==> config.mk <==
export PLATFORM = asap7
export DESIGN_NAME = xb_packer
export DESIGN_NICKNAME = d
export VERILOG_FILES = /design/src/rtl/xb_packer.sv
export SDC_FILE = /design/constraint.sdc
export NUM_CORES = 1
export LEC_CHECK = 0
export ABC_AREA = 1
export BUFFER_PORTS_ARGS = -buffer_cell BUFx2_ASAP7_75t_R
export CORE_MARGIN = 1
export CORE_UTILIZATION = 30
export CORNER = BC
export DETAILED_ROUTE_END_ITERATION = 8
export PLACE_DENSITY = 0.58
export SYNTH_ARGS = -nofsm -noshare
export SYNTH_HDL_FRONTEND = slang
export SYNTH_SLANG_ARGS = --single-unit
==> constraint.sdc <==
# times in ps, capacitances in fF
create_clock -name CLK -period 470 [get_ports CLK]
set_clock_uncertainty 15 [all_clocks]
set_input_delay 23.5 -clock CLK [delete_from_list [all_inputs] [get_ports CLK]]
set_output_delay 23.5 -clock CLK [all_outputs]
set_load 5 [all_outputs]
==> src/rtl/xb_packer.sv <==
// xb_packer: packs 3-byte camera samples into 32-bit host-link words.
// Optional trailer/sample counter: define XB_PACKER_STATS_EN.
module xb_packer #(
  parameter int DELAY         = 1,
  parameter int XB_SIZE       = 32,
  parameter int N_CAM         = 3,
  parameter int COMPRESS_SIZE = 8,
  parameter int FIFO_AW       = 4
) (
  input  logic               CLK,
  input  logic               RESET,
  input  logic               in_valid,
  input  logic [XB_SIZE-1:0] in_data,
  input  logic               xb_full,
  output logic               xb_wren,
  output logic [XB_SIZE-1:0] xb_data,
  output logic               overflow,
  output logic [15:0]        drop_count,
  output logic               frame_active
);

  localparam int DEPTH = 1 << FIFO_AW;
  localparam int SW    = N_CAM * COMPRESS_SIZE;
  localparam logic [FIFO_AW:0] DEPTH_W =
    (FIFO_AW+1)'(DEPTH);
  localparam int unused_delay = DELAY;

  typedef logic [XB_SIZE-1:0] word_t;

  logic               vin_q;
  word_t              din_q;
  logic [1:0]         phase_q;
  logic [SW-1:0]      res_q;
  word_t              mem_q [DEPTH];
  logic [FIFO_AW-1:0] wr_q;
  logic [FIFO_AW-1:0] rd_q;
  logic [FIFO_AW:0]   cnt_q;
  logic               ovf_q;
  logic [15:0]        drop_q;
  logic               active_q;

  logic          is_sof;
  logic          is_smp;
  logic [SW-1:0] pay;
  logic          has_flush;
  logic          has_trl;
  word_t         trl_w;
  word_t         flush_w;

  assign is_sof    = din_q[31:30] == 2'b01;
  assign is_smp    = din_q[31:30] == 2'b00;
  assign pay       = din_q[SW-1:0];
  assign has_flush = phase_q != 2'd0;
  assign flush_w   = {8'h00, res_q};

  // Sample path: phase is the number of residue bytes held
  word_t         smp_w;
  logic          smp_n;
  logic [1:0]    smp_phase;
  logic [SW-1:0] smp_res;

  always_comb begin
    smp_w     = '0;
    smp_n     = 1'b1;
    smp_phase = 2'd0;
    smp_res   = '0;
    unique case (phase_q)
      2'd0: begin
        smp_n     = 1'b0;
        smp_phase = 2'd3;
        smp_res   = pay;
      end
      2'd3: begin
        smp_w     = {pay[7:0], res_q};
        smp_phase = 2'd2;
        smp_res   = {8'h00, pay[23:8]};
      end
      2'd2: begin
        smp_w     = {pay[15:0], res_q[15:0]};
        smp_phase = 2'd1;
        smp_res   = {16'h0000, pay[23:16]};
      end
      default: begin
        smp_w     = {pay, res_q[7:0]};
      end
    endcase
  end

  word_t         w0;
  word_t         w1;
  logic [1:0]    need;
  logic [1:0]    phase_d;
  logic [SW-1:0] res_d;

  always_comb begin
    w0      = din_q;
    w1      = din_q;
    need    = 2'd0;
    phase_d = phase_q;
    res_d   = res_q;
    unique case (1'b1)
      is_sof: begin
        if (has_flush) begin
          w0 = flush_w;
          w1 = has_trl ? trl_w : din_q;
        end else if (has_trl) begin
          w0 = trl_w;
        end
        need = 2'd1 + {1'b0, has_flush}
                    + {1'b0, has_trl};
        phase_d = 2'd0;
        res_d   = '0;
      end
      default: begin
        w0      = smp_w;
        need    = {1'b0, smp_n};
        phase_d = smp_phase;
        res_d   = smp_res;
      end
    endcase
  end

  logic [FIFO_AW:0] free_w;
  logic [FIFO_AW:0] push_w;
  logic [FIFO_AW:0] pop_w;
  logic [FIFO_AW:0] cnt_d;
  logic             take;
  logic             fits;
  logic             accept;
  logic             drop;

  assign free_w = DEPTH_W - cnt_q;
  assign take   = vin_q && (is_sof || is_smp);
  assign fits   = (FIFO_AW+1)'(need) <= free_w;
  assign accept = take && fits;
  assign drop   = take && !fits;
  assign push_w = accept ? (FIFO_AW+1)'(need) : '0;
  assign pop_w  = (FIFO_AW+1)'(xb_wren);
  assign cnt_d  = cnt_q + push_w - pop_w;

  assign xb_wren      = (cnt_q != '0) && !xb_full;
  assign xb_data      = mem_q[rd_q];
  assign overflow     = ovf_q;
  assign drop_count   = drop_q;
  assign frame_active = active_q;

`ifdef XB_PACKER_STATS_EN
  logic [19:0] scnt_q;

  assign has_trl = active_q;
  assign trl_w   = {2'b10, 10'h000, scnt_q};

  always_ff @(posedge CLK or posedge RESET) begin
    if (RESET) begin
      scnt_q <= '0;
    end else if (accept) begin
      if (is_sof) scnt_q <= '0;
      else        scnt_q <= scnt_q + 20'd1;
    end
  end
`else
  assign has_trl = 1'b0;
  assign trl_w   = '0;
`endif

  // Storage has no reset; pointers define what is valid
  always_ff @(posedge CLK) begin
    if (accept) begin
      if (need >= 2'd1) mem_q[wr_q] <= w0;
      if (need >= 2'd2)
        mem_q[wr_q + FIFO_AW'(1)] <= w1;
`ifdef XB_PACKER_STATS_EN
      if (need == 2'd3)
        mem_q[wr_q + FIFO_AW'(2)] <= din_q;
`endif
    end
  end

  always_ff @(posedge CLK or posedge RESET) begin
    if (RESET) begin
      vin_q    <= 1'b0;
      din_q    <= '0;
      phase_q  <= 2'd0;
      res_q    <= '0;
      wr_q     <= '0;
      rd_q     <= '0;
      cnt_q    <= '0;
      ovf_q    <= 1'b0;
      drop_q   <= '0;
      active_q <= 1'b0;
    end else begin
      vin_q <= in_valid;
      din_q <= in_data;
      cnt_q <= cnt_d;
      if (accept) begin
        phase_q <= phase_d;
        res_q   <= res_d;
        wr_q    <= wr_q + FIFO_AW'(need);
        if (is_sof) active_q <= 1'b1;
      end
      if (xb_wren) rd_q <= rd_q + FIFO_AW'(1);
      if (drop) begin
        ovf_q <= 1'b1;
        if (drop_q != 16'hFFFF)
          drop_q <= drop_q + 16'd1;
      end
    end
  end

endmodule

# Yosys cells after proc, flatten, opt, wreduce, memory -nomap -nowiden
# Memories as Yosys holds them, arrays and structs flattened.
# Index checks and enable logic that the tools add are counted.
dict set report word_totals {
  n_memories 1
  input_bits 36
  mem_bits_ro 0
  latchBits 0
  mem_bits_rw 512
  output_inout_bits 51
  register_bits 90
  elab_cells 55
}
# memory words word_bits read_ports rd_ports_with_merged_regs wr line_no
set memory_table {}
lappend memory_table {mem_q 16 32 1 0 2 34} ;# word_t mem_q [DEPTH];
dict set report op_classes {
  muxes 16
  n_lt_le_gt_ge 3
  mul 0
  n_div 0
  reduce_logical 13
  shifts 0
  n_addsub 8
  n_bitwise 0
  n_eq_ne 4
}
# op n
set op_table {}
lappend op_table {{32-bit one-hot mux with 3 select lines} 1}
lappend op_table {{24-bit one-hot mux with 3 select lines} 1}
lappend op_table {{32-bit 2-to-1 mux} 2}
lappend op_table {{24-bit 2-to-1 mux} 1}
lappend op_table {{16-bit by 1-bit adder with 16-bit output (second input constant)} 1}
lappend op_table {{16-bit != test (second input constant)} 1}
lappend op_table {{4-bit by 1-bit adder with 4-bit output (second input constant)} 2}
lappend op_table {{1-bit 2-to-1 mux} 7}
lappend op_table {{2-bit 2-to-1 mux} 3}
lappend op_table {{2-bit one-hot mux with 3 select lines} 1}
lappend op_table {{5-bit by 2-bit adder with 5-bit output} 1}
lappend op_table {{2-bit by 5-bit <= comparator with 1-bit output} 1}
lappend op_table {{5-bit nonzero test} 1}
lappend op_table {{5-bit by 1-bit subtractor with 5-bit output} 1}
lappend op_table {{5-bit subtractor (first input constant)} 1}
lappend op_table {{4-bit by 2-bit adder with 4-bit output} 1}
lappend op_table {{2-bit equality test (second input constant)} 2}
lappend op_table {{1-bit logical AND} 4}
lappend op_table {{2-bit zero test} 2}
lappend op_table {{2-bit AND reduction} 2}
lappend op_table {{1-bit by 1-bit adder with 2-bit output (first input constant)} 1}
lappend op_table {{2-bit by 1-bit equality test with 1-bit output (second input constant)} 1}
lappend op_table {{2-bit by 1-bit greater-or-equal comparator with 1-bit output (second input constant)} 1}
lappend op_table {{2-bit greater-or-equal comparator (second input constant)} 1}
lappend op_table {{3 further kinds} 4}

# Longest topological paths before layout
# Gate-level depths: netlist of the first run.
dict set report logic_depth {
  word_depth 8
  depth_mapped 18
  ltp_nobuf 16
}

# Worst setup path after synthesis of the first run
# Ideal clock, no wire load.
dict set report synth_path {
  kind {flip-flop to flip-flop}
  start {register din_q[30]}
  end {register cnt_q[3]}
  path_slack_ps 106.6
  setup_ps 14.7
  n_path_buf 1
  required_ps 440.3
  period_less_slack_ps 363.4
  stages_incl_launch_ff 16
  arrival_ps 333.7
  cell_sequence {DFFASRHQNx1 > INVx1 > NAND2x2 > NAND2x2 > OA211x2 > AND2x2 > NOR2x1 > BUFx3 > NAND2x1 > OR2x2 > NAND2x1 > NAND2x1 > FAx1 > INVx1 > FAx1 > XNOR2x2}
}
dict set report synth_between {
  elab_chain_cells 7
  word_cells_on_any_way 10
  cone_classes {add/sub: 2; order compare: 1; eq/ne: 1; mux: 2; reduce/logical: 4}
}
# item line_no
set synth_lines {}
lappend synth_lines {{start, declared} 31} ;# word_t din_q;
lappend synth_lines {{start signal, assigned} 193} ;# din_q <= in_data;
lappend synth_lines {{2-bit by 1-bit equality test with 1-bit output / 2-bit zero test (equally long branches)} {50, 51}}
lappend synth_lines {{2-bit 2-to-1 mux / 1-bit logical OR (equally long branches)} {101, 133}}
lappend synth_lines {{2-bit by 5-bit <= comparator with 1-bit output / 1-bit logical AND (equally long branches)} {134, 133}}
lappend synth_lines {{1-bit logical AND} 135} ;# assign accept = take && fits;
lappend synth_lines {{2-bit 2-to-1 mux (*)} 137} ;# assign push_w = accept ? (FIFO_AW+1)'(need) : '0;
lappend synth_lines {{5-bit by 2-bit adder with 5-bit output (*)} 139} ;# assign cnt_d = cnt_q + push_w - pop_w;
lappend synth_lines {{5-bit by 1-bit subtractor with 5-bit output (*)} 139}
lappend synth_lines {{via cnt_d[3]} 126} ;# logic [FIFO_AW:0] cnt_d;
lappend synth_lines {{end signal, assigned} 194} ;# cnt_q <= cnt_d;
lappend synth_lines {{end, declared} 37} ;# logic [FIFO_AW:0] cnt_q;
# The timed path passes the listed nets; every way through them passes the cells marked *.
# A chain may end at the register's enable or synchronous reset.

==> results of run 1 <==
how the worst min path moves through the flow:
stage / to / cells past startpoint
CTS: drop_count[0] / 4
global placement: din_q[17] / 1
finish: drop_count[9] / 4
detailed placement: din_q[17] / 1
floorplan: din_q[0] / 0
global route: drop_count[9] / 4
layout make-up:
cell class	instances	area, µm²	area share (%)
multi-input cells	2941	294	53.3
tie cells	90	3.94	0.713
well taps	383	11.2	2.02
clock inverters	8	0.904	0.164
repair buffers	431	34.3	6.22
clock buffers	55	13.7	2.48
inverters	233	10.7	1.94
flip-flops and latches	602	183	33.2
per-stage QoR:
step           util, %  total power [mW]
2_1_floorplan        -              9.44
3_3_place_gp      30.4              10.4
3_5_place_dp      30.4              10.4
4_1_cts           32.2              12.0
5_1_grt           32.2              12.3
6_report          32.2              12.0
cell usage in the layout (no fill, tap or decap), types with 2 or more instances in the layout:
| master | instances |
|---|---|
| AND2x2 | 179 |
| AND3x1 | 45 |
| AO21x1 | 490 |
| AO221x1 | 47 |
| AO22x1 | 54 |
| AO32x1 | 27 |
| AOI21x1 | 11 |
| AOI221x1 | 9 |
| AOI22x1 | 193 |
| BUFx12 | 4 |
| BUFx16f | 32 |
| BUFx2 | 331 |
| BUFx3 | 85 |
| BUFx4f | 4 |
| BUFx6f | 23 |
| BUFx8 | 5 |
| DFFASRHQNx1 | 90 |
| DFFHQNx1 | 512 |
| FAx1 | 2 |
| INVx1 | 208 |
| INVx2 | 14 |
| INVx3 | 17 |
| NAND2x1 | 560 |
| NAND2x2 | 21 |
| NAND3x1 | 21 |
| NOR2x1 | 357 |
| NOR2x2 | 3 |
| NOR3x1 | 7 |
| OA211x2 | 5 |
| OA21x2 | 144 |
| OA22x2 | 4 |
| OAI21x1 | 305 |
| OAI22x1 | 29 |
| OR2x2 | 402 |
| OR4x1 | 4 |
| TIEHIx1 | 90 |
| XNOR2x2 | 2 |
| XOR2x2 | 20 |
kinds of logic (layout without fill, tap and decap cells):
kind of cell    Yosys count  count (layout)  synth area share, %
buf+inv                 612             727                 7.63
flops                   602             602                 35.5
compound gates         1318            1318                 28.4
other cells               1              90              0.00846
xor+xnor                 22              22                0.682
fa+ha+maj                 2               2               0.0789
simple gates           1599            1599                 27.7
per-layer routing:
layer | part of all wire (%) | routed length, µm
M4 | 11 | 1720
M3 | 48 | 7580
M5 | 1.2 | 197
M6 | 0.013 | 2
M7 | 0.013 | 2
M2 | 40 | 6270
worst register-to-register path, stage delays in order, from the launching register on:
cell,delay [ps]
DFFASRHQNx1,58
INVx1,39
NAND2x2,24
NOR2x1,12
BUFx3,22
INVx1,28
NOR2x2,35
BUFx3,42
NAND2x2,31
NAND2x2,25
BUFx6f,23
OR2x2,77
NAND2x1,10
power by group:
part | leakage [nW] | switching, mW | internal (mW)
registers | 85.5 | 0.538 | 3.47
logic | 246 | 3.34 | 3.10
clock network | 13.9 | 0.747 | 0.815
total | 345 | 4.62 | 7.39
sequential cells by signal, summed over array words and instances (netlist names):
name	count
mem_q	512
rd_q	4
vin_q	1
phase_q	2
frame_active	1
res_q	24
wr_q	4
din_q	32
overflow	1
cnt_q	5
drop_count	16
==> run metrics, run 1 <==
placed cell area approximately 520 µm²; Critical Path RT ~520 ps; remaining antenna violation count 0; critical path arrival around 500 ps; GR Layer Usage M2 between 20% and 30%; Final Net Count roughly 4400; DP HPWL 10100 µm; DRT iter0 DRCs between 600 and 700; leakage roughly 350 nW; cell depth of the worst flop-to-flop path 12; Synth area leader DFFHQNx1; Max stage delay cell, worst path DFFASRHQNx1; vias in the first global route between 30000 and 40000; design area approximately 550 µm²; floorplan die height roughly 44 µm; H-tree Lvls 2; asr flop ratio synth between 10% and 20%; Clk pin slew, worst setup/hold paths between 10 and 15 ps; Buffers on Ports between 80 and 90; Slew Viols, Final 0; Worst Setup SP din_q[30]; cts bufs inserted 35; Slew HR roughly 1.6%; first-pass GRT wire length approximately 22000 µm; cell chain of the critical path INVx1 > NAND2x2 > NOR2x1 > BUFx3 > INVx1 > NOR2x2 > BUFx3 > NAND2x2 > NAND2x2 > BUFx6f > OR2x2 > NAND2x1; clk sinks approximately 600; Post-Synthesis Cells a little over 4000; clk root buf BUFx8; antenna cells 0; share of cells above drive strength 1 around 30%; failing checks hold timing; Synth warnings 1; Final Setup Violations 0; DRT Wirelength ~16000 µm; min-delay worst type input pin to asynchronous set/reset pin; post-synth top area share approximately 29%; Hold-fix buffers, CTS about 240; maximum clock frequency 2220 MHz; ranking of synthesized cells by area DFFHQNx1 29%, NAND2x1 9.5%, AO21x1 8.3%; outcome finished, violations left; die area 1890 µm²; final worst-path setup slack 18.9 ps; # IOs 87; post-synth design cell area just over 500 µm²; Longest Clk Path Bufs 3; worst reg-to-reg setup slack about 19 ps; Setup Fix Bufs, Post-CTS 0; register area share after synthesis between 30 and 40%; leading cell type by number of instances after synthesis NAND2x1; largest delay contributor family on the critical path simple AND/OR/NAND/NOR gates; critical path type flop to flop; ys flop type DFFHQNx1; CP Depth 12; CP Capture Point mem_q[0][13]; crit path max fanout 34; vias per inst 8.17; worst path bufs/invs 5; Pwr Density roughly 22000 nW/µm²; Routed WL per cell 3.33 µm; # rows 153; DRC 0; Critical Path Most Common Cell NAND2x2; Layout area overhead 6.81%; Setup crit end kind flop; count of cell types in the netlist 37; GR Layer Usage M3 between 10% and 20%; startpoint types flop; pre-CTS setup slack between 30 and 40 ps; First-pass DRT Iterations 4; TritonCTS clock tree built; Worst-Margin Slew between 300 and 400 ps; Reg-to-Reg End mem_q[0][13]; M4 Track Usage GR 2.74%; final count of hold timing violations 3; Finished Layout Cells between 4000 and 5000; RSZ-0062 raised after global routing false; global routing's busiest layer M2; setup TNS 0 ps; DP Cell Count approximately 4400; grt ovf 0; VDD IR max 5.66 mV; Die Wd about 44 µm; fin crit share about 96%; Largest stage delay, worst path ~58 ps; fill count slightly below 8000; starting density of the core 30.2%; Tmin final roughly 450 ps; GRT Resource Usage Total approximately a tenth; synthesized area per cell between 0.1 and 0.15 µm²; ranking of synthesized cells by instance count 560 x NAND2x1, 512 x DFFHQNx1, 490 x AO21x1; GP Congestion 0.582; Yosys reg bits 602; Hold Slack -2.87 ps; core area 1710 µm²; Max-Cap Viols 0; Clk Latency, worst-skew pair 76 ps; cts repair resizes 0; worst reg2reg path startpoint din_q[30]; largest net degree at the start of global routing 100; via count roughly 39000
Note: power is estimated with default switching activity, not from simulation.
==> inputs of run 2 (changes only) <==
Settings changed: CORE_UTILIZATION 30 to 60, PLACE_DENSITY 0.58 to 0.9.
==> run 2 against run 1 <==
  * The run ends with slew limit unresolved
  * Count of clock-buffer cells in the layout shrank 9
  * Critical path depth shrank 4
  * Critical path type is now flop to output port
  * Via count grew 2.7%
  * Worst setup slack lost 17 ps
  * Non-clock buffer count grew 10
  * Sequential share of layout area grew 0.21 points
==> run metrics, run 2 (synthesized netlist as in run 1, its figures left out) <==
DP HPWL around 8700 µm; Max stage delay cell, worst path BUFx6f; Die Wd between 30 and 40 µm; # IOs 87; remaining antenna violation count 0; H-tree Lvls 1; First-pass DRT Iterations 6; DRC 0; critical path type flop to output port; Largest stage delay, worst path between 50 and 60 ps; first-pass GRT wire length between 20000 and 25000 µm; Clk pin slew, worst setup/hold paths 16 ps; via count around 40000; switching power around 4.5 mW; Max-Cap Viols 0; min-delay worst type input pin to asynchronous set/reset pin; DRT Wirelength between 10000 and 15000 µm; clk root buf BUFx8; critical path arrival about 430 ps; Clk Latency, worst-skew pair roughly 85 ps; Layout area overhead 6.13%; # rows approximately 110; most frequent cells in the layout 560 x NAND2x1, 512 x DFFHQNx1, 490 x AO21x1, 402 x OR2x2, 357 x NOR2x1; Seq pwr share 33.5%; floorplan die height approximately 31 µm; biggest regs mem_q (512), din_q (32), res_q (24); vias in the first global route 35100; failing checks slew limit; outcome finished, violations left; setup TNS 0 ps; Core Util, Final ~64%; Final Net Count roughly 4400; fill count 4060; Hold Slack roughly 1.4 ps; Pwr Density between 20000 and 25000 nW/µm²; largest net degree at the start of global routing 131; grt ovf 0; Slew Viols, Final 23; Int Pwr around 7.4 mW; Most flops, register mem_q; antenna cells 0; GRT Resource Usage Total between 15 and 20%; Routed WL per cell 3.01 µm; Final Setup Violations 0; commonest non-fill, non-tap cell in the layout NAND2x1; cts bufs inserted 30; TritonCTS clock tree built; DRT iter0 DRCs just over 900; Storage cell area 183 µm²; power share of the clock group between 10% and 20%; core area 855 µm²; die area 983 µm²; VDD IR max between 7 and 8 mV; DP Cell Count approximately 4300; leakage 345 nW; RSZ-0062 raised after global routing true; Longest Clk Path Bufs 3; clk sinks between 600 and 700; Tmin final 468 ps; Buffers on Ports 86; Slew HR -4.37%; switching share of total power about two fifths; Critical Path RT ~430 ps; Worst-Margin Slew 334 ps; max reg flops 512; vias per inst about 8.6; final count of hold timing violations 0; starting density of the core about 60%; GP Congestion 0.622; Final Power between 10 and 15 mW; Critical Path Most Common Cell AO21x1; Finished Layout Cells approximately 4600; fin crit share about 100%; Setup crit end kind output port; cell chain of the critical path INVx3 > BUFx6f > AO21x1 > AO21x1 > AO21x1 > NAND2x1 > AO22x1 > BUFx2; Logic pwr share roughly 54%; maximum clock frequency 2140 MHz; share of cells above drive strength 1 29.9%; multi-input logic area between 200 and 300 µm²; startpoint types flop; crit path max fanout slightly above 70
==> run 2: changes by cell type in the layout (fill, tap and decap cells not counted), sizes merged <==
cell / previous run / this run
CKINVDC: 1 / 0
INV: 240 / 243
BUF: 486 / 487
==> run 2: final timing paths <==
kind | end | cells after the start | from | slack [ps]
worst max-delay path | xb_data[16] | 8 | rd_q[1] | 2
worst min-delay path | drop_count[12] | 8 | RESET | 1
worst max register to register | mem_q[2][16] | 12 | din_q[31] | 2
worst min register to register | mem_q[11][31] | 1 | mem_q[11][31] | 20
max in group asynchronous | res_q[11] | 8 | RESET | 379
min in group CLK | din_q[5] | 8 | in_data[5] | 6
==> run 2: per-stage QoR <==
| step | area (µm²) | setup slack [ps] |
|---|---|---|
| 6_report | 549 | 2.33 |
| 5_1_grt | 549 | -0.116 |
| 4_1_cts | 548 | 5.59 |
| 3_5_place_dp | 515 | 7.52 |
| 3_3_place_gp | 515 | 13.1 |
| 2_1_floorplan | 521 | 107 |
==> run 2: metal layers <==
| layer | track usage (%) | routed length [µm] |
|---|---|---|
| M2 | 37.9 | 4140 |
| M3 | 34.1 | 6810 |
| M4 | 5.00 | 2570 |
| M5 | 3.06 | 417 |
| M6 | 0 | 24 |
| M7 | 0 | 3 |
==> run 2: layout make-up <==
type	instances	share of cell area, %
well taps	271	1.44
clock buffers	46	2.35
repair buffers	441	6.36
clock inverters	10	0.151
multi-input cells	2941	53.6
flip-flops and latches	602	33.4
tie cells	90	0.717
inverters	233	1.96
==> run 2: critical path: cells and delay by family (launching register included) <==
kind | cells | cell delay (ps)
compound gates | 4 | 74
buf+inv | 3 | 99
flops | 1 | 52
simple gates | 1 | 11
==> run 2: power by group through the flow <==
| stage | registers (mW) | logic (mW) | clock network, mW |
|---|---|---|---|
| 2_1_floorplan | 3.97 | 5.47 | 0 |
| 3_3_place_gp | 4.06 | 6.11 | 0 |
| 3_5_place_dp | 4.07 | 6.17 | 0 |
| 4_1_cts | 4.01 | 6.24 | 1.50 |
| 5_1_grt | 4.04 | 6.58 | 1.55 |
| 6_report | 4.00 | 6.42 | 1.51 |
==> run 2: timing repair <==
action | CTS | global route
gates resized for setup | 0 | 3
hold buffers | 254 | 0
setup buffers | 0 | 11
endpoints found under the setup margin | 0 | 23
endpoints found under the hold margin | 129 | 0
